--- config.mk ---
export PLATFORM = asap7
export DESIGN_NAME = obstacle_gen
export DESIGN_NICKNAME = d
export VERILOG_FILES = /design/src/rtl/obstacle_gen.sv
export SDC_FILE = /design/constraint.sdc
export NUM_CORES = 1
export LEC_CHECK = 0
export BUFFER_PORTS_ARGS = -buffer_cell BUFx2_ASAP7_75t_R
export CAP_MARGIN = 20
export CORE_MARGIN = 1
export CORE_UTILIZATION = 40
export CORNER = BC
export CTS_BUF_LIST = BUFx16f_ASAP7_75t_R
export CTS_CLUSTER_DIAMETER = 15
export DETAILED_ROUTE_END_ITERATION = 6
export HOLD_SLACK_MARGIN = 2.0
export PLACE_DENSITY = 0.63
export SYNTH_ARGS = -nofsm -noshare
export SYNTH_HDL_FRONTEND = slang
export SYNTH_SLANG_ARGS = --single-unit
--- constraint.sdc ---
# times in ps, capacitances in fF
create_clock -name clk -period 230 [get_ports clk]
set_input_delay 34.5 -clock clk [delete_from_list [all_inputs] [get_ports clk]]
set_output_delay 34.5 -clock clk [all_outputs]
set_load 0.5 [all_outputs]
--- src/rtl/obstacle_gen.sv ---
// obstacle_gen: scrolling pipe-obstacle column generator with LFSR-placed gaps
module obstacle_gen #(
  parameter int TICK_DIV = 12_500_000,
  parameter int GAP_H    = 4,
  parameter int PIPE_W   = 2,
  parameter int SPACING  = 6
) (
  input  logic        clk,
  input  logic        reset,
  input  logic        run,
  input  logic        hold,
  output logic [15:0] column,
  output logic        shift_en,
  output logic [7:0]  pipe_count
);
  localparam int TW   = $clog2(TICK_DIV);
  localparam int CMAX = PIPE_W > SPACING ? PIPE_W : SPACING;
  localparam int CW   = $clog2(CMAX + 1);
  localparam logic [4:0]  MAXLO    = 5'(16 - GAP_H);
  localparam logic [15:0] GAP_MASK = 16'((32'd1 << GAP_H) - 32'd1);
  typedef enum logic [1:0] {IDLE, PIPE, SPACE} state_t;
  state_t          state, state_n;
  logic [7:0]      lfsr, lfsr_n, count_n;
  logic [TW-1:0]   tick_cnt, tick_n;
  logic [CW-1:0]   col_cnt, col_n;
  logic [15:0]     column_n, pipe_col;
  logic [4:0]      raw, gap_lo;
  logic            start;
  assign raw      = {1'b0, lfsr[3:0]};
  assign gap_lo   = raw > MAXLO ? raw - MAXLO - 5'd1 : raw;
  assign pipe_col = ~(GAP_MASK << gap_lo);
  assign shift_en = (state != IDLE) && !hold && (tick_cnt == TW'(TICK_DIV - 1));
  always_ff @(posedge clk) begin
    if (reset) begin
      state      <= IDLE;
      lfsr       <= 8'hA5;
      tick_cnt   <= '0;
      col_cnt    <= '0;
      column     <= '0;
      pipe_count <= '0;
    end else begin
      state      <= state_n;
      lfsr       <= lfsr_n;
      tick_cnt   <= tick_n;
      col_cnt    <= col_n;
      column     <= column_n;
      pipe_count <= count_n;
    end
  end
  always_comb begin
    state_n  = state;
    lfsr_n   = lfsr;
    tick_n   = tick_cnt;
    col_n    = col_cnt;
    column_n = column;
    count_n  = pipe_count;
    start    = 1'b0;
    if (!run) begin
      state_n  = IDLE;
      tick_n   = '0;
      col_n    = '0;
      column_n = '0;
    end else if (state == IDLE) begin
      start = 1'b1;
    end else if (!hold) begin
      tick_n = shift_en ? '0 : tick_cnt + 1'b1;
      if (shift_en) begin
        col_n = col_cnt + 1'b1;
        if (state == PIPE && col_cnt == CW'(PIPE_W - 1)) begin
          state_n  = SPACE;
          col_n    = '0;
          column_n = '0;
        end else if (state == SPACE && col_cnt == CW'(SPACING - 1)) begin
          start = 1'b1;
          col_n = '0;
        end
      end
    end
    if (start) begin
      state_n  = PIPE;
      column_n = pipe_col;
      lfsr_n   = {lfsr[6:0], lfsr[7] ^ lfsr[5] ^ lfsr[4] ^ lfsr[3]};
      count_n  = pipe_count + 8'd1;
    end
  end
endmodule

--- asap7_excerpts/config.mk ---
# Excerpt of asap7/config.mk
# A value set with ?= is a default, which the design's own settings replace.
export DONT_USE_CELLS          = *x1p*_ASAP7* *xp*_ASAP7*
export DONT_USE_CELLS          += SDF* ICG*
export PLACE_DENSITY ?= 0.60
export MIN_ROUTING_LAYER       ?= M2
export MIN_CLK_ROUTING_LAYER   ?= M4
export MAX_ROUTING_LAYER       ?= M7
--- asap7_excerpts/tech.lef ---
# Excerpt of asap7/lef/asap7_tech_1x_201209.lef
LAYER M2
  TYPE ROUTING ;
  DIRECTION HORIZONTAL ;
  WIDTH 0.018 ;
  PITCH 0.045 0.036 ;
END M2
LAYER M3
  TYPE ROUTING ;
  DIRECTION VERTICAL ;
  PITCH 0.036 ;
  WIDTH 0.018 ;
END M3
LAYER M4
  TYPE ROUTING ;
  DIRECTION HORIZONTAL ;
  PITCH 0.048 ;
  WIDTH 0.024 ;
END M4
LAYER M5
  TYPE ROUTING ;
  DIRECTION VERTICAL ;
  PITCH 0.048 ;
  WIDTH 0.024 ;
END M5
LAYER M6
  TYPE ROUTING ;
  DIRECTION HORIZONTAL ;
  PITCH 0.064 ;
  WIDTH 0.032 ;
END M6
LAYER M7
  TYPE ROUTING ;
  DIRECTION VERTICAL ;
  PITCH 0.064 ;
  WIDTH 0.032 ;
  TYPE ROUTING ;
  DIRECTION VERTICAL ;
END M7
# Excerpt of asap7/lef/asap7sc7p5t_28_R_1x_220121a.lef
SITE asap7sc7p5t
  CLASS CORE ;
  SIZE 0.054 BY 0.270 ;
END asap7sc7p5t
--- asap7_excerpts/setRC.tcl ---
# Excerpt of asap7/setRC.tcl
# Resistance in kohm and capacitance in fF, per um of wire. Final timing uses extracted values instead.
set_layer_rc -layer M2 -resistance 4.62311E-02 -capacitance 1.84542E-01
set_layer_rc -layer M3 -resistance 3.63251E-02 -capacitance 1.53955E-01
set_layer_rc -layer M4 -resistance 2.03083E-02 -capacitance 1.89434E-01
set_layer_rc -layer M5 -resistance 1.93005E-02 -capacitance 1.71593E-01
set_layer_rc -layer M6 -resistance 1.18619E-02 -capacitance 1.76146E-01
set_layer_rc -layer M7 -resistance 1.25311E-02 -capacitance 1.47030E-01
set_wire_rc -signal -resistance 3.23151E-02 -capacitance 1.73323E-01
set_wire_rc -clock -resistance 5.13971E-02 -capacitance 1.44549E-01
--- asap7_excerpts/cells.lib ---
/* Parts of the Liberty data used for synthesis and timing (excerpt, values as in the source). It
   holds, for a selection of cell families, the type with the most instances after synthesis of the
   first run. It also covers part of the worst setup path after synthesis of the first run. Some of
   that path's arcs have their delay table, with only the index points near the path's slews and
   loads. All files have the units and conditions of the first. Everything else is left out. */
/* asap7/lib/NLDM/asap7sc7p5t_AO_RVT_FF_nldm_211120.lib.gz */
library (asap7sc7p5t_AO_RVT_FF_nldm_211120) {
  delay_model : table_lookup;
  capacitive_load_unit (1,ff);
  leakage_power_unit : "1pW";
  time_unit : "1ps";
  voltage_unit : "1V";
  nom_temperature : 0;
  nom_voltage : 0.77;
  operating_conditions (PVT_0P77V_0C) {
    process : 1;
    temperature : 0;
    voltage : 0.77;
  }
  lu_table_template (delay_template_7x7_x1) {
    variable_1 : input_net_transition;
    variable_2 : total_output_net_capacitance;
  }
  cell (AO21x1_ASAP7_75t_R) {
    area : 0.08748;
    pin (Y) {
      direction : output;
      function : "(A1 * A2) + (B)";
      timing () {
        related_pin : "A1";
        timing_sense : positive_unate;
        timing_type : combinational;
        cell_rise (delay_template_7x7_x1) {
          index_1 ("5, 10, 20, 40");
          index_2 ("0.72, 1.44");
          values ( \
            "12.3055, 14.5756", \
            "13.1817, 15.4555", \
            "14.6324, 16.9478", \
            "16.6418, 18.9863" \
          );
        }
      }
    }
    pin (A1) {
      direction : input;
      capacitance : 0.620008;
    }
    pin (A2) {
      direction : input;
      capacitance : 0.634173;
    }
    pin (B) {
      direction : input;
      capacitance : 0.634463;
    }
  }
}
/* asap7/lib/NLDM/asap7sc7p5t_INVBUF_RVT_FF_nldm_220122.lib.gz */
library (asap7sc7p5t_INVBUF_RVT_FF_nldm_211120) {
  lu_table_template (delay_template_7x7_x1) {
    variable_1 : input_net_transition;
    variable_2 : total_output_net_capacitance;
  }
  cell (BUFx6f_ASAP7_75t_R) {
    area : 0.1458;
    pin (Y) {
      direction : output;
      function : "A";
      timing () {
        related_pin : "A";
        timing_sense : positive_unate;
        timing_type : combinational;
        cell_fall (delay_template_7x7_x1) {
          index_1 ("5, 10, 20, 40");
          index_2 ("2.88, 5.76, 11.52");
          values ( \
            "11.6621, 13.293, 16.0337", \
            "13.3651, 14.9841, 17.745", \
            "16.4406, 18.0847, 20.795", \
            "20.8547, 22.59, 25.426" \
          );
        }
      }
    }
    pin (A) {
      direction : input;
      capacitance : 1.33316;
    }
  }
  cell (INVx1_ASAP7_75t_R) {
    area : 0.04374;
    leakage_power () {
      value : 32.6162;
    }
    pin (Y) {
      direction : output;
      function : "!A";
    }
    pin (A) {
      direction : input;
      capacitance : 0.683716;
    }
  }
}
/* asap7/lib/NLDM/asap7sc7p5t_OA_RVT_FF_nldm_211120.lib.gz */
library (asap7sc7p5t_OA_RVT_FF_nldm_211120) {
  lu_table_template (delay_template_7x7_x1) {
    variable_1 : input_net_transition;
    variable_2 : total_output_net_capacitance;
  }
  cell (OAI21x1_ASAP7_75t_R) {
    area : 0.11664;
    pin (Y) {
      direction : output;
      function : "(!A1 * !A2) + (!B)";
      timing () {
        related_pin : "A2";
        timing_sense : negative_unate;
        timing_type : combinational;
        cell_rise (delay_template_7x7_x1) {
          index_1 ("5, 10");
          index_2 ("5.76, 11.52");
          values ( \
            "20.5259, 35.1274", \
            "21.754, 36.3768" \
          );
        }
      }
    }
    pin (A1) {
      direction : input;
      capacitance : 1.23921;
    }
    pin (A2) {
      direction : input;
      capacitance : 1.07892;
    }
    pin (B) {
      direction : input;
      capacitance : 1.37889;
    }
  }
}
/* asap7/lib/NLDM/asap7sc7p5t_SIMPLE_RVT_FF_nldm_211120.lib.gz */
library (asap7sc7p5t_SIMPLE_RVT_FF_nldm_250407) {
  lu_table_template (delay_template_7x7) {
    variable_1 : input_net_transition;
    variable_2 : total_output_net_capacitance;
  }
  cell (AND3x1_ASAP7_75t_R) {
    area : 0.08748;
    cell_leakage_power : 64.4823;
    leakage_power () {
      value : 64.4823;
    }
    pin (Y) {
      direction : output;
      function : "(A * B * C)";
    }
    pin (A) {
      direction : input;
      capacitance : 0.653322;
    }
    pin (B) {
      direction : input;
      capacitance : 0.612447;
    }
    pin (C) {
      direction : input;
      capacitance : 0.645417;
    }
  }
  cell (AND3x2_ASAP7_75t_R) {
    area : 0.10206;
    pin (Y) {
      direction : output;
      function : "(A * B * C)";
      timing () {
        related_pin : "C";
        timing_sense : positive_unate;
        timing_type : combinational;
        cell_rise (delay_template_7x7) {
          index_1 ("5, 10");
          index_2 ("1.44, 2.88");
          values ( \
            "20.8595, 23.7911", \
            "21.5565, 24.4839" \
          );
        }
      }
    }
    pin (A) {
      direction : input;
      capacitance : 0.654126;
    }
    pin (B) {
      direction : input;
      capacitance : 0.612335;
    }
    pin (C) {
      direction : input;
      capacitance : 0.645518;
    }
  }
  cell (NAND2x1_ASAP7_75t_R) {
    area : 0.08748;
    cell_leakage_power : 73.0228;
    leakage_power () {
      value : 73.0228;
    }
    pin (Y) {
      direction : output;
      function : "(!A) + (!B)";
    }
    pin (A) {
      direction : input;
      capacitance : 1.07898;
    }
    pin (B) {
      direction : input;
      capacitance : 1.08055;
    }
  }
  cell (OR2x2_ASAP7_75t_R) {
    area : 0.08748;
    pin (Y) {
      direction : output;
      function : "(A) + (B)";
      timing () {
        related_pin : "A";
        timing_sense : positive_unate;
        timing_type : combinational;
        cell_fall (delay_template_7x7) {
          index_1 ("20, 40, 80");
          index_2 ("1.44, 2.88");
          values ( \
            "20.041, 22.4971", \
            "23.4809, 26.0188", \
            "28.4383, 31.1127" \
          );
        }
      }
    }
    pin (A) {
      direction : input;
      capacitance : 0.574119;
    }
    pin (B) {
      direction : input;
      capacitance : 0.572042;
    }
  }
  cell (OR5x1_ASAP7_75t_R) {
    area : 0.11664;
    pin (Y) {
      direction : output;
      function : "(A) + (B) + (C) + (D) + (E)";
      timing () {
        related_pin : "E";
        timing_sense : positive_unate;
        timing_type : combinational;
        cell_fall (delay_template_7x7) {
          index_1 ("5, 10, 20");
          index_2 ("1.44, 2.88");
          values ( \
            "34.6834, 39.835", \
            "35.5111, 40.6736", \
            "36.968, 42.1233" \
          );
        }
      }
    }
    pin (A) {
      direction : input;
      capacitance : 0.56734;
    }
    pin (B) {
      direction : input;
      capacitance : 0.522478;
    }
    pin (C) {
      direction : input;
      capacitance : 0.520474;
    }
    pin (D) {
      direction : input;
      capacitance : 0.52088;
    }
    pin (E) {
      direction : input;
      capacitance : 0.561649;
    }
  }
}
/* asap7/lib/NLDM/asap7sc7p5t_SEQ_RVT_FF_nldm_220123.lib */
library (asap7sc7p5t_SEQ_RVT_FF_nldm_220123) {
  lu_table_template (delay_template_7x7) {
    variable_1 : input_net_transition;
    variable_2 : total_output_net_capacitance;
  }
  cell (DFFHQNx1_ASAP7_75t_R) {
    area : 0.2916;
    leakage_power () {
      value : 150.698;
    }
    pin (QN) {
      direction : output;
      function : "IQN";
      timing () {
        related_pin : "CLK";
        timing_sense : non_unate;
        timing_type : rising_edge;
        cell_fall (delay_template_7x7) {
          index_1 ("5, 10");
          index_2 ("1.44, 2.88, 5.76");
          values ( \
            "35.789, 41.5655, 50.4255", \
            "37.3171, 43.095, 51.954" \
          );
        }
      }
    }
    pin (CLK) {
      direction : input;
      capacitance : 0.52201;
    }
    pin (D) {
      direction : input;
      capacitance : 0.62135;
    }
    ff (IQN,IQNN) {
      clocked_on : "CLK";
      next_state : "!D";
    }
  }
}
* After elaboration in Yosys (flattened, before gate mapping)
Cells that the tools add are included.
** Storage, ports and cells
- Logic and storage cells :: 65
- Input port bits :: 4
- Register bits :: 61
- Output and inout bits :: 25
** Operators by class
- Mux-type cells :: 22
- Bitwise operators :: 7
- Reductions and logical operators :: 13
- $lt $le $gt $ge :: 1
- Equal/unequal tests :: 9
- Shift-type cells :: 1
- Add/subtract/negate cells :: 5
** Operators by type and width (count)
- 16-bit two-way mux :: 6
- 24-bit by 1-bit adder with 24-bit output, second input constant :: 1
- 24-bit equality test, second input constant :: 1
- 24-bit two-way mux :: 1
- 16-bit NOT :: 1
- 4-bit by 5-bit left shift with 16-bit output, first input constant :: 1
- 1-bit two-way mux :: 12
- 8-bit by 1-bit adder with 8-bit output, second input constant :: 1
- 4-bit AND reduction :: 2
- 3-bit two-way mux :: 2
- 3-bit by 1-bit != test with 1-bit output, second input constant :: 2
- 5-bit two-way mux :: 1
- 4-bit by 4-bit subtractor with 5-bit output, second input constant :: 1
- 5-bit by 1-bit subtractor with 5-bit output, second input constant :: 1
- 4-bit greater-than comparator, second input constant :: 1
- 1-bit logical AND :: 4
- 3-bit by 1-bit adder with 3-bit output, second input constant :: 1
- 3-bit by 1-bit equality test with 1-bit output, second input constant :: 1
- 3-bit equality test, second input constant :: 1
- 3-bit by 2-bit != test with 1-bit output, second input constant :: 1
- 3-bit != test, second input constant :: 1
- 1-bit NOT :: 3
- 3-bit AND reduction :: 1
- 3-bit OR reduction :: 1
- other kinds (8) :: 10

* Logic depth before layout (Yosys ltp)
Gate-level depths: netlist of the first run.
- Word-level depth :: 10
- Gate-level depth with buffers :: 8
- Gate-level depth less buffers :: 6

* Worst setup path before layout of the first run
Ideal clock, no wire load.
- Path kind :: register to register
- Start point :: register tick_cnt[13]
- End point :: register pipe_count[1]
- Path buffers :: 2
- Library setup time :: 15.2 ps
- Cell stages (with the launch flop) :: 9
- Data arrival time :: 223.3 ps
- Required time :: 214.8 ps
- Clock period less this slack :: 238.5 ps
- Path slack :: -8.5 ps
- Cell sequence :: DFFHQNx1 OR2x2 OR5x1 OR3x1 BUFx6f OAI21x1 BUFx6f AO21x1 AND3x2
** On the way
- Word-level cells in the longest chain between the ends :: 6
** Ends and longest elaborated chain
- start: declaration :: RTL line 24 : logic [TW-1:0] tick_cnt, tick_n;
- start signal: assignment :: RTL line 44 : tick_cnt <= tick_n;
- 24-bit equality test :: RTL line 32 : assign shift_en = (state != IDLE) && !hold && (tick_cnt == TW'(TICK_DIV - 1));
- 1-bit logical AND :: RTL line 32
- 1-bit two-way mux :: RTL line 67 : if (shift_en) begin
- 1-bit two-way mux :: RTL line 65 : end else if (!hold) begin
- 1-bit two-way mux :: RTL line 63 : end else if (state == IDLE) begin
- 1-bit two-way mux :: RTL line 58 : if (!run) begin
- end signal: assignment :: RTL line 47 : pipe_count <= count_n;
- end: declaration :: RTL line 14 : output logic [7:0] pipe_count
Every way passes these cells.
A chain may end at the register's enable or synchronous reset.

* Final worst setup path of the first run
- Start point :: register tick_cnt[4]
- End point :: output shift_en
** On the way
- Word-level cells in the longest chain between the ends :: 2
** Ends and longest elaborated chain
- 24-bit equality test :: RTL line 32
- 1-bit logical AND :: RTL line 32
- end: declaration :: RTL line 13 : output logic shift_en,
Every way passes these cells.

* The excerpt's cells in the synthesized netlist of the first run
** Cells by type
- DFFHQNx1 :: count 61, area of all instances 17.788 sq um
- INVx1 :: count 44, area of all instances 1.925 sq um
- AND3x1 :: count 32, area of all instances 2.799 sq um
- NAND2x1 :: count 28, area of all instances 2.449 sq um
- AO21x1 :: count 26, area of all instances 2.274 sq um
- OR2x2 :: count 14, area of all instances 1.225 sq um
- OR5x1 :: count 5, area of all instances 0.583 sq um
- OAI21x1 :: count 4, area of all instances 0.467 sq um
- BUFx6f :: count 3, area of all instances 0.437 sq um
- AND3x2 :: count 1, area of all instances 0.102 sq um
- other types (23) :: count 130, area of all instances 14.682 sq um
- total :: count 348, area of all instances 44.731 sq um

* Worst setup path after synthesis of the first run, arc by arc
Ideal clock, no wire load.
** Start of the path
- Path kind :: register to register
- Clock arrival at the launching flip-flop :: 0.0 ps
** Arc by arc
- DFFHQNx1 :: timing arc CLK to QN, transitions rise to fall, input transition 0.0 ps, fanout 6, output load 4.05 fF, arc delay 43.6 ps, output arrival 43.6 ps
- OR2x2 :: timing arc A to Y, transitions fall to fall, input transition 30.2 ps, fanout 1, output load 0.56 fF, arc delay 20.3 ps, output arrival 63.9 ps
- OR5x1 :: timing arc E to Y, transitions fall to fall, input transition 6.3 ps, fanout 2, output load 2.01 fF, arc delay 36.9 ps, output arrival 100.9 ps
- OR3x1 :: timing arc B to Y, transitions fall to fall, input transition 18.2 ps, fanout 1, output load 1.33 fF, arc delay 24.2 ps, output arrival 125.1 ps
- BUFx6f :: timing arc A to Y, transitions fall to fall, input transition 11.6 ps, fanout 7, output load 5.74 fF, arc delay 15.5 ps, output arrival 140.6 ps
- OAI21x1 :: timing arc A2 to Y, transitions fall to rise, input transition 8.4 ps, fanout 7, output load 8.17 fF, arc delay 27.5 ps, output arrival 168.1 ps
- BUFx6f :: timing arc A to Y, transitions rise to rise, input transition 53.1 ps, fanout 10, output load 6.71 fF, arc delay 22.5 ps, output arrival 190.6 ps
- AO21x1 :: timing arc A1 to Y, transitions rise to rise, input transition 11.4 ps, fanout 1, output load 0.65 fF, arc delay 13.2 ps, output arrival 203.7 ps
- AND3x2 :: timing arc C to Y, transitions rise to rise, input transition 7.4 ps, fanout 1, output load 0.62 fF, arc delay 19.5 ps, output arrival 223.3 ps
** End of the path
- Data arrival time :: 223.3 ps
- Required time :: 214.8 ps
- Path slack :: -8.5 ps

==> flow_metrics.tcl, run 1 <==
set metrics [dict create \
    status "finished, final reports clean" \
    dpl.hpwl_um 540.9 \
    path_clk_slew_ps 8 \
    grt_overflow_total 0 \
    yosys_warnings 1 \
    start_util_pct 41.40 \
    ys_ff_latch 61 \
    tightest_slew_ps 71.50 \
    rr_startpoint "tick_cnt[4]" \
    worstSkewPairLatency_ps 38 \
    regArea_um2 17.79 \
    layout_common_cells "DFFHQNx1 (61), INVx1 (45), BUFx3 (35)" \
    drt-pass1-iter-count 3 \
    cts_buffers 9 \
    ff2ff_path_depth 7 \
    die_w_um 12.57 \
    synth_adder_area_share_pct 0 \
    placed_cell_area_um2 49.98 \
    grt_pass1_wl_um 1231 \
    via_count 2997 \
    core.rowCount 38 \
    cpMaxStageDelayCell "DFFHQNx1" \
    required_ps 196 \
    synth_compound_area_share_pct 16.85 \
    grt_max_degree 18 \
    avgSynthCellArea_um2 0.1285 \
    design_area_um2 54.27 \
    cp_cell_sequence "OR4x1 -> OR2x6 -> OR5x1 -> NOR3x1 -> BUFx3" \
    cts_buffer_depth 2 \
    synth.net_count 352 \
    yosysSeqAreaShare_pct 39.77 \
    place_congestion 0.5153 \
    drive_above_1_share_pct 35.59 \
    worst_setup_path_end_kind "output port" \
    viasPerCell 6.129 \
    yosysTopAreaCellShare_pct 39.77 \
    wl_per_cell_um 1.493 \
    critPathTopFamily "simple AND/OR/NAND/NOR gates" \
    cts.sinks 61 \
    cts-root-buf "BUFx16f" \
    n_fill_cell 559 \
    grt_pass1_vias 2812 \
    first_iter_violations 90 \
    drc 0 \
    die-area_um2 158.1 \
    htree_levels 3 \
    hold_path.startpoint "reset" \
    wirelength_um 730 \
    finalMaxSlewViolations 0 \
    startpoint_type "flip-flop" \
    min_to "state[0]" \
    hold_violations 0 \
    cts_tree "built" \
    reg2reg_to "pipe_count[1]" \
    tns_ps 0 \
    fmax_mhz 4449 \
    fin_cells 489 \
    nets 412 \
    die_height_um 12.57 \
    ant_nets 0 \
    netlist_area_um2 44.73 \
    max_stage_delay_ps 38 \
    multi_input_area_um2 23.31 \
    io_buffers 28 \
    whs_path_depth 2 \
    ff2ff_setup_slack_ps 7 \
    ys.flop_type "DFFHQNx1" \
    place_inst 467 \
    finClkSkew_ps 4.742 \
    core_area_um2 108.0 \
    antenna_cells 0 \
    yosysTopAreaCell "DFFHQNx1" \
    fin_crit_sh_pct 97.73 \
    synth_simple_gate_area_share_pct 31.16 \
    hold_buffers 0 \
    synth_comb_area_leader "simple AND/OR/NAND/NOR gates" \
    ioPinCount 29 \
    critPathKind "reg2out" \
    final_common_cell "DFFHQNx1" \
    slew_headroom_pct 77.66 \
    peakVddDrop_v 0.009284 \
    synth_xor_area_share_pct 3.944 \
    utilization_pct 50.23 \
    synth_area_leaders "DFFHQNx1 (40%), AND3x1 (6.3%), NAND2x1 (5.5%), OAI22x1 (5.2%), AO21x1 (5.1%)" \
    critical_path.max_fanout 3 \
    min_period_ps 224.8 \
    worstPathArrival_ps 190 \
    area_growth_pct 21.32 \
    drv_cap 0 \
    critPathBufInv 1 \
    rsz0062_at_grt "yes" \
    grt.total_usage_pct 5.851 \
    async_reset_ff_share_pct 0 \
    finalSetupViolations 0 \
    min-delay-path-class "in2reg" \
    p_per_area_nw_per_um2 21390 \
    synth_cell_types 33 \
    p_leak_nw 37.42 \
    syn_inst 348 \
]
## synth_stat cells (6+ instances only)
| master | instances |
|---|---|
| DFFHQNx1 | 61 |
| INVx1 | 44 |
| AND3x1 | 32 |
| NAND2x1 | 28 |
| AO21x1 | 26 |
| AND2x2 | 23 |
| OAI22x1 | 16 |
| OR3x1 | 15 |
| OR2x2 | 14 |
| BUFx2 | 10 |
| NOR2x1 | 10 |
| AOI21x1 | 9 |
| XNOR2x2 | 9 |
| OR4x1 | 7 |
| OA211x2 | 6 |
## cell type report
type,count,area share (%)
clock inverters,6,0.6448
multi-input cells,227,42.96
clock buffers,10,5.911
repair buffers,65,10.08
flip-flops and latches,61,32.78
well taps,76,4.084
inverters,44,3.546
## registers in the layout (all words and copies together), names as in the netlist
name	cells
state	2
lfsr	8
tick_cnt	24
pipe_count	8
col_cnt	3
column	16
## metal layers
metal / wire, um / GRT usage (%)
M2: 329 / 13.94
M3: 334 / 10.27
M4: 43 / 1.849
M5: 22 / 2.799
M6: 0 / 0
M7: 0 / 0
## kinds of logic (layout without fill, tap and decap cells)
| kind of cell | Yosys count | count (layout) |
|---|---|---|
| flip-flops | 61 | 61 |
| buffers and inverters | 60 | 125 |
| AO/OA/AOI/OAI | 66 | 66 |
| AND/OR/NAND/NOR | 150 | 150 |
| XOR/XNOR | 11 | 11 |
## how the worst max path moves through the flow
stage	startpoint	end	slack (ps)	cells after the start
after floorplan	tick_cnt[1]	pipe_count[1]	-7	8
after global placement	tick_cnt[1]	pipe_count[1]	1	7
after detailed placement	tick_cnt[1]	pipe_count[1]	0.1	7
after CTS	tick_cnt[3]	shift_en	3	5
after global routing	tick_cnt[4]	shift_en	-1	5
final	tick_cnt[4]	shift_en	5	5
## where the power goes
group	internal, mW	total (mW)	switching, mW
combinational	0.0647	0.122	0.0571
sequential	0.425	0.445	0.0199
clock	0.401	0.594	0.194
total	0.890	1.16	0.270
## through the flow
step                setup slack (ps)  power (mW)  hold WS, ps
floorplan                     -7.456      0.5592        34.33
global placement              0.9854      0.5747        35.17
CTS                            2.962       1.167        11.40
global route                  -1.224       1.189        10.57
detailed placement            0.1357      0.5753        35.52
finish                         5.222       1.161        12.08
## repair_timing
item	in CTS	in global routing
pin swaps	3	5
setup buffers	4	3
resized for setup	1	4
endpoints found under the setup margin	1	8
Note: power is estimated with default switching activity, not from simulation.
==> run 2: changes to the inputs <==
--- a/config.mk
+++ b/config.mk
@@ -5,6 +5,7 @@
 export SDC_FILE = /design/constraint.sdc
 export NUM_CORES = 1
 export LEC_CHECK = 0
+export ABC_AREA = 1
 export BUFFER_PORTS_ARGS = -buffer_cell BUFx2_ASAP7_75t_R
 export CAP_MARGIN = 20
 export CORE_MARGIN = 1
==> run 2 against run 1 <==
Cell area is 21% higher; total power is 2.9% higher; die area rose by 24%; critical endpoint unchanged; largest power group unchanged.
==> flow_metrics.tcl, run 2 <==
set metrics [dict create \
    slew_headroom_pct 67.04 \
    ys.flop_type "DFFHQNx1" \
    drt-pass1-iter-count 4 \
    rsz0062_at_grt "no" \
    startpoint_type "flip-flop" \
    synth_most_common_cell "NAND2x1" \
    yosys-top-cells-count "NAND2x1 (75), INVx1 (71), NOR2x1 (64)" \
    worstPathArrival_ps 186 \
    n_fill_cell 697 \
    finClkSkew_ps 3.243 \
    utilization_pct 46.40 \
    wl_m2_um 431 \
    synth_compound_area_share_pct 17.48 \
    status "finished, final reports clean" \
    worst_setup_path_end_kind "output port" \
    top_register "tick_cnt" \
    yosysTopAreaCellShare_pct 30.90 \
    wirelength_um 979 \
    grt_pass1_wl_um 1623 \
    tns_ps 0 \
    critical_path.max_fanout 5 \
    yosysSeqAreaShare_pct 30.90 \
    critPathKind "reg2out" \
    core.rowCount 44 \
    grt_max_degree 34 \
    path_clk_slew_ps 8 \
    ys_ff_latch 61 \
    dpl.hpwl_um 727.4 \
    async_reset_ff_share_pct 0 \
    core_area_um2 141.8 \
    synth.net_count 476 \
    synth_simple_gate_area_share_pct 39.39 \
    via_count 3757 \
    netlist_area_um2 57.56 \
    tightest_slew_ps 105.5 \
    cts.sinks 61 \
    whs_ps 37.39 \
    fin_ws_ps 9.043 \
    first_iter_violations 74 \
    cts-root-buf "BUFx16f" \
    synth_xor_area_share_pct 3.343 \
    io_buffers 28 \
    finalSetupViolations 0 \
    design_area_um2 65.79 \
    die_height_um 14.00 \
    peakVddDrop_v 0.005091 \
    fmax_mhz 4526 \
    wl_per_cell_um 1.616 \
    htree_levels 3 \
    required_ps 196 \
    synth_adder_area_share_pct 0 \
    ioPinCount 29 \
    ant_nets 0 \
    drive_above_1_share_pct 20.08 \
    drc 0 \
    die_w_um 14.00 \
    min_period_ps 221.0 \
    drv_cap 0 \
    m4_length_um 61 \
    final_common_cell "NAND2x1" \
    fin_cells 606 \
    synth_area_leaders "DFFHQNx1 (31%), NAND2x1 (11%), NAND3x1 (11%), NOR2x1 (9.7%), AOI21x1 (9.1%)" \
    place_inst 590 \
    area_growth_pct 14.29 \
    grt_pass1_vias 3509 \
    synth_cell_types 32 \
    start_util_pct 40.60 \
    placed_cell_area_um2 62.21 \
    grt_overflow_total 0 \
    m3_length_um 460 \
    power_mw 1.195 \
    hold_violations 0 \
    fin_crit_sh_pct 96.07 \
    cts_tree "built" \
    p_leak_nw 39.92 \
    nets 517 \
    die-area_um2 195.9 \
    largest_reg_flops 24 \
    place_congestion 0.5602 \
    p_per_area_nw_per_um2 18170 \
    yosys_warnings 1 \
    syn_inst 472 \
    yosysTopAreaCell "DFFHQNx1" \
    synth_comb_area_leader "simple AND/OR/NAND/NOR gates" \
    avgSynthCellArea_um2 0.1220 \
    viasPerCell 6.200 \
    hold_buffers 0 \
    min-delay-path-class "reg2reg" \
    reg.largest.list "tick_cnt: 24 flops, column: 16 flops" \
    cts_buffers 9 \
    layout_common_cells "NAND2x1 (75), INVx1 (72), NOR2x1 (64)" \
    grt.total_usage_pct 6.474 \
    finalMaxSlewViolations 0 \
    antenna_cells 0 \
    cts_buffer_depth 2 \
    worstSkewPairLatency_ps 37 \
    place_ws_ps 12.35 \
]
## run 2: cell types whose count changed after synthesis, sizes merged, moves of 20 or more
cell,change
AND3,-20
NAND3,+38
INV,+31
NOR2,+55
NAND2,+47
AOI21,+36
## run 2: power by group
group          switching [mW]  internal, mW  leakage [nW]
Sequential            0.00887         0.423          9.94
Clock                   0.198         0.401          3.46
Combinational           0.103        0.0612          26.5
## run 2: metal layers
metal | vias to the layer above | part of all wire (%) | global-route usage (%)
M7 | - | 0 | 0
M6 | 0 | 0 | 0
M5 | 0 | 2.7 | 2.313
M4 | 30 | 6.2 | 2.033
M3 | 131 | 47 | 12.09
M2 | 2021 | 44 | 15.24
M1 | 1575 | - | -
## run 2: final cells by class
type	count	area [um^2]	share of cell area, %
Clock buffer	10	3.208	4.876
Tap cell	88	2.566	3.901
Multi-Input combinational cell	320	34.66	52.68
Sequential cell	61	17.80	27.06
Timing Repair Buffer	46	3.849	5.851
Inverter	75	3.353	5.098
Clock inverter	6	0.3499	0.5319
## run 2: worst paths after layout
path / startpoint / endpoint / slack, ps / depth (start not counted)
setup reg to reg: tick_cnt[12] / column[15] / 11 / 10
hold reg to reg: tick_cnt[13] / tick_cnt[13] / 37 / 1
hold / removal: tick_cnt[13] / tick_cnt[13] / 37 / 1
setup / recovery: tick_cnt[9] / shift_en / 9 / 7
## run 2: kinds of logic after synthesis
group	count (synthesis)
AOI/OAI and AO/OA	88
xor gates and xnor gates	12
and+or+nand+nor	220
buffers and inverters	91
DFF	61
## run 2: critical path: stages, from the launching register on
cell	delay, ps
DFFHQNx2	51
NAND2x1	20
INVx1	13
NAND2x1	14
NOR2x1	10
NAND2x1	12
NOR2x2	14
BUFx2	16
## run 2: repair_timing
action / in CTS / in global routing
gates resized for setup: 0 / 1
endpoints found under the setup margin: 0 / 1
setup buffers: 0 / 0
==> run 3: changes to the inputs <==
--- a/config.mk
+++ b/config.mk
@@ -15,7 +15,8 @@
 export CTS_CLUSTER_DIAMETER = 15
 export DETAILED_ROUTE_END_ITERATION = 6
 export HOLD_SLACK_MARGIN = 2.0
-export PLACE_DENSITY = 0.63
+export PLACE_DENSITY = 0.61
 export SYNTH_ARGS = -nofsm -noshare
 export SYNTH_HDL_FRONTEND = slang
 export SYNTH_SLANG_ARGS = --single-unit
+export TNS_END_PERCENT = 100
==> constraint.sdc (replaced) <==
# times in ps, capacitances in fF
create_clock -name clk -period 248 [get_ports clk]
set_input_delay 37.2 -clock clk [delete_from_list [all_inputs] [get_ports clk]]
set_output_delay 37.2 -clock clk [all_outputs]
set_load 0.5 [all_outputs]
==> run 3 against run 2 <==
Sequential share of layout area rose by 0.43 points; register-to-register slack improved by 11 ps; sequential cell count unchanged; highest routed layer unchanged; worst setup slack improved by 5.6 ps; first-iteration DRC count is 5.4% lower.
==> flow_metrics.tcl, run 3 (synthesis gave the netlist of run 2 again) <==
set metrics [dict create \
    fin_cells 594 \
    tightest_slew_ps 119.8 \
    place_congestion 0.5358 \
    cts-root-buf "BUFx16f" \
    cts.sinks 61 \
    min_period_ps 233.3 \
    grt_pass1_vias 3497 \
    dpl.hpwl_um 698 \
    nets 506 \
    status "finished, final reports clean" \
    first_iter_violations 70 \
    ioPinCount 29 \
    cts_buffer_depth 2 \
    ff2ff_path_depth 10 \
    drive_above_1_share_pct 18.18 \
    top_register "tick_cnt" \
    hold_buffers 0 \
    startpoint_type "flip-flop" \
    rsz0062_at_grt "no" \
    io_buffers 28 \
    design_area_um2 64.71 \
    path_clk_slew_ps 8 \
    start_util_pct 40.60 \
    drc 0 \
    layout_common_cells "NAND2x1 (75), INVx1 (71), NOR2x1 (64)" \
    tns_ps 0 \
    peakVddDrop_v 0.004745 \
    rr_startpoint "tick_cnt[4]" \
    grt.total_usage_pct 6.294 \
    cts_buffers 9 \
    wirelength_um 949 \
    grt_max_degree 34 \
    area_growth_pct 12.41 \
    final_common_cell "NAND2x1" \
    fin_ws_ps 14.67 \
    core_area_um2 141.8 \
    slew_headroom_pct 62.56 \
    die-area_um2 195.9 \
    hold_path.startpoint "tick_cnt[13]" \
    utilization_pct 45.64 \
    post-cts-setup-buffer-count 0 \
    place_inst 579 \
    cpMaxStageDelayCell "DFFHQNx1" \
    p_per_area_nw_per_um2 16980 \
    fmax_mhz 4286 \
    critical_path.max_fanout 8 \
    drt-pass1-iter-count 3 \
    place_ws_ps 23.06 \
    via_count 3644 \
    finalSetupViolations 0 \
    max_stage_delay_ps 48 \
    critPathKind "reg2out" \
    crit_start "state[1]" \
    worstSkewPairLatency_ps 38 \
    fin_crit_sh_pct 94.08 \
    reg2reg_to "column[15]" \
    htree_levels 3 \
    wl_per_cell_um 1.598 \
    antenna_cells 0 \
    cts_tree "built" \
    whs_ps 36.54 \
    required_ps 211 \
    hold_violations 0 \
    cts_resized 0 \
    core.rowCount 44 \
    largest_reg_flops 24 \
    die_w_um 14.00 \
    power_mw 1.099 \
    grt_pass1_wl_um 1602 \
    worstPathArrival_ps 196 \
    grt_overflow_total 0 \
    whs_path_depth 1 \
    ant_nets 0 \
    min_to "tick_cnt[13]" \
    min-delay-path-class "reg2reg" \
    placed_cell_area_um2 61.19 \
    reg.largest.list "tick_cnt: 24 flops, column: 16 flops" \
    finClkSkew_ps 3.531 \
    worst_setup_path_end_kind "output port" \
    finalMaxSlewViolations 0 \
    drv_cap 0 \
    cp_cell_sequence "AOI21x1 -> INVx3 -> OR3x2 -> NOR2x2 -> BUFx2" \
    ff2ff_setup_slack_ps 23 \
    viasPerCell 6.135 \
    die_height_um 14.00 \
    p_leak_nw 38.54 \
]
## run 3: final cells by class
class | instances | area (um^2)
Multi-Input combinational cell | 320 | 34.66
Clock buffer | 10 | 3.208
Clock inverter | 5 | 0.3062
Tap cell | 88 | 2.566
Timing Repair Buffer | 35 | 2.829
Fill cell | 726 | 77.07
Sequential cell | 61 | 17.79
Inverter | 75 | 3.353
## run 3: worst max-delay path: cells and delay by family (launching register included)
kind | cells | cell delay, ps
flip-flops | 1 | 48
buffers and inverters | 2 | 27
AO/OA/AOI/OAI | 1 | 38
AND/OR/NAND/NOR | 2 | 45
## run 3: how the worst max path moves through the flow
| stage | endpoint | slack, ps |
|---|---|---|
| after global placement | tick_cnt[5] | 25 |
| final | shift_en | 15 |
| after global routing | shift_en | 5 |
| after CTS | shift_en | 13 |
| after floorplan | column[4] | 38 |
| after detailed placement | tick_cnt[5] | 23 |
## run 3: where the power goes
part	total, mW	internal, mW	leakage, nW	switching (mW)
registers	0.400	0.392	9.89	0.00813
logic	0.148	0.0535	25.2	0.0943
clock network	0.551	0.371	3.44	0.180
total	1.10	0.817	38.5	0.282
## run 3: metal layers
| layer | wire length, um | vias up | part of all wire [%] | global-route usage [%] |
|---|---|---|---|---|
| M6 | 0 | 0 | 0 | 0 |
| M3 | 434 | 109 | 46 | 11.21 |
| M2 | 433 | 1962 | 46 | 15.85 |
| M5 | 23 | 0 | 2.4 | 2.059 |
| M1 | - | 1552 | - | - |
| M4 | 58 | 21 | 6.1 | 1.708 |
| M7 | 0 | - | 0 | 0 |
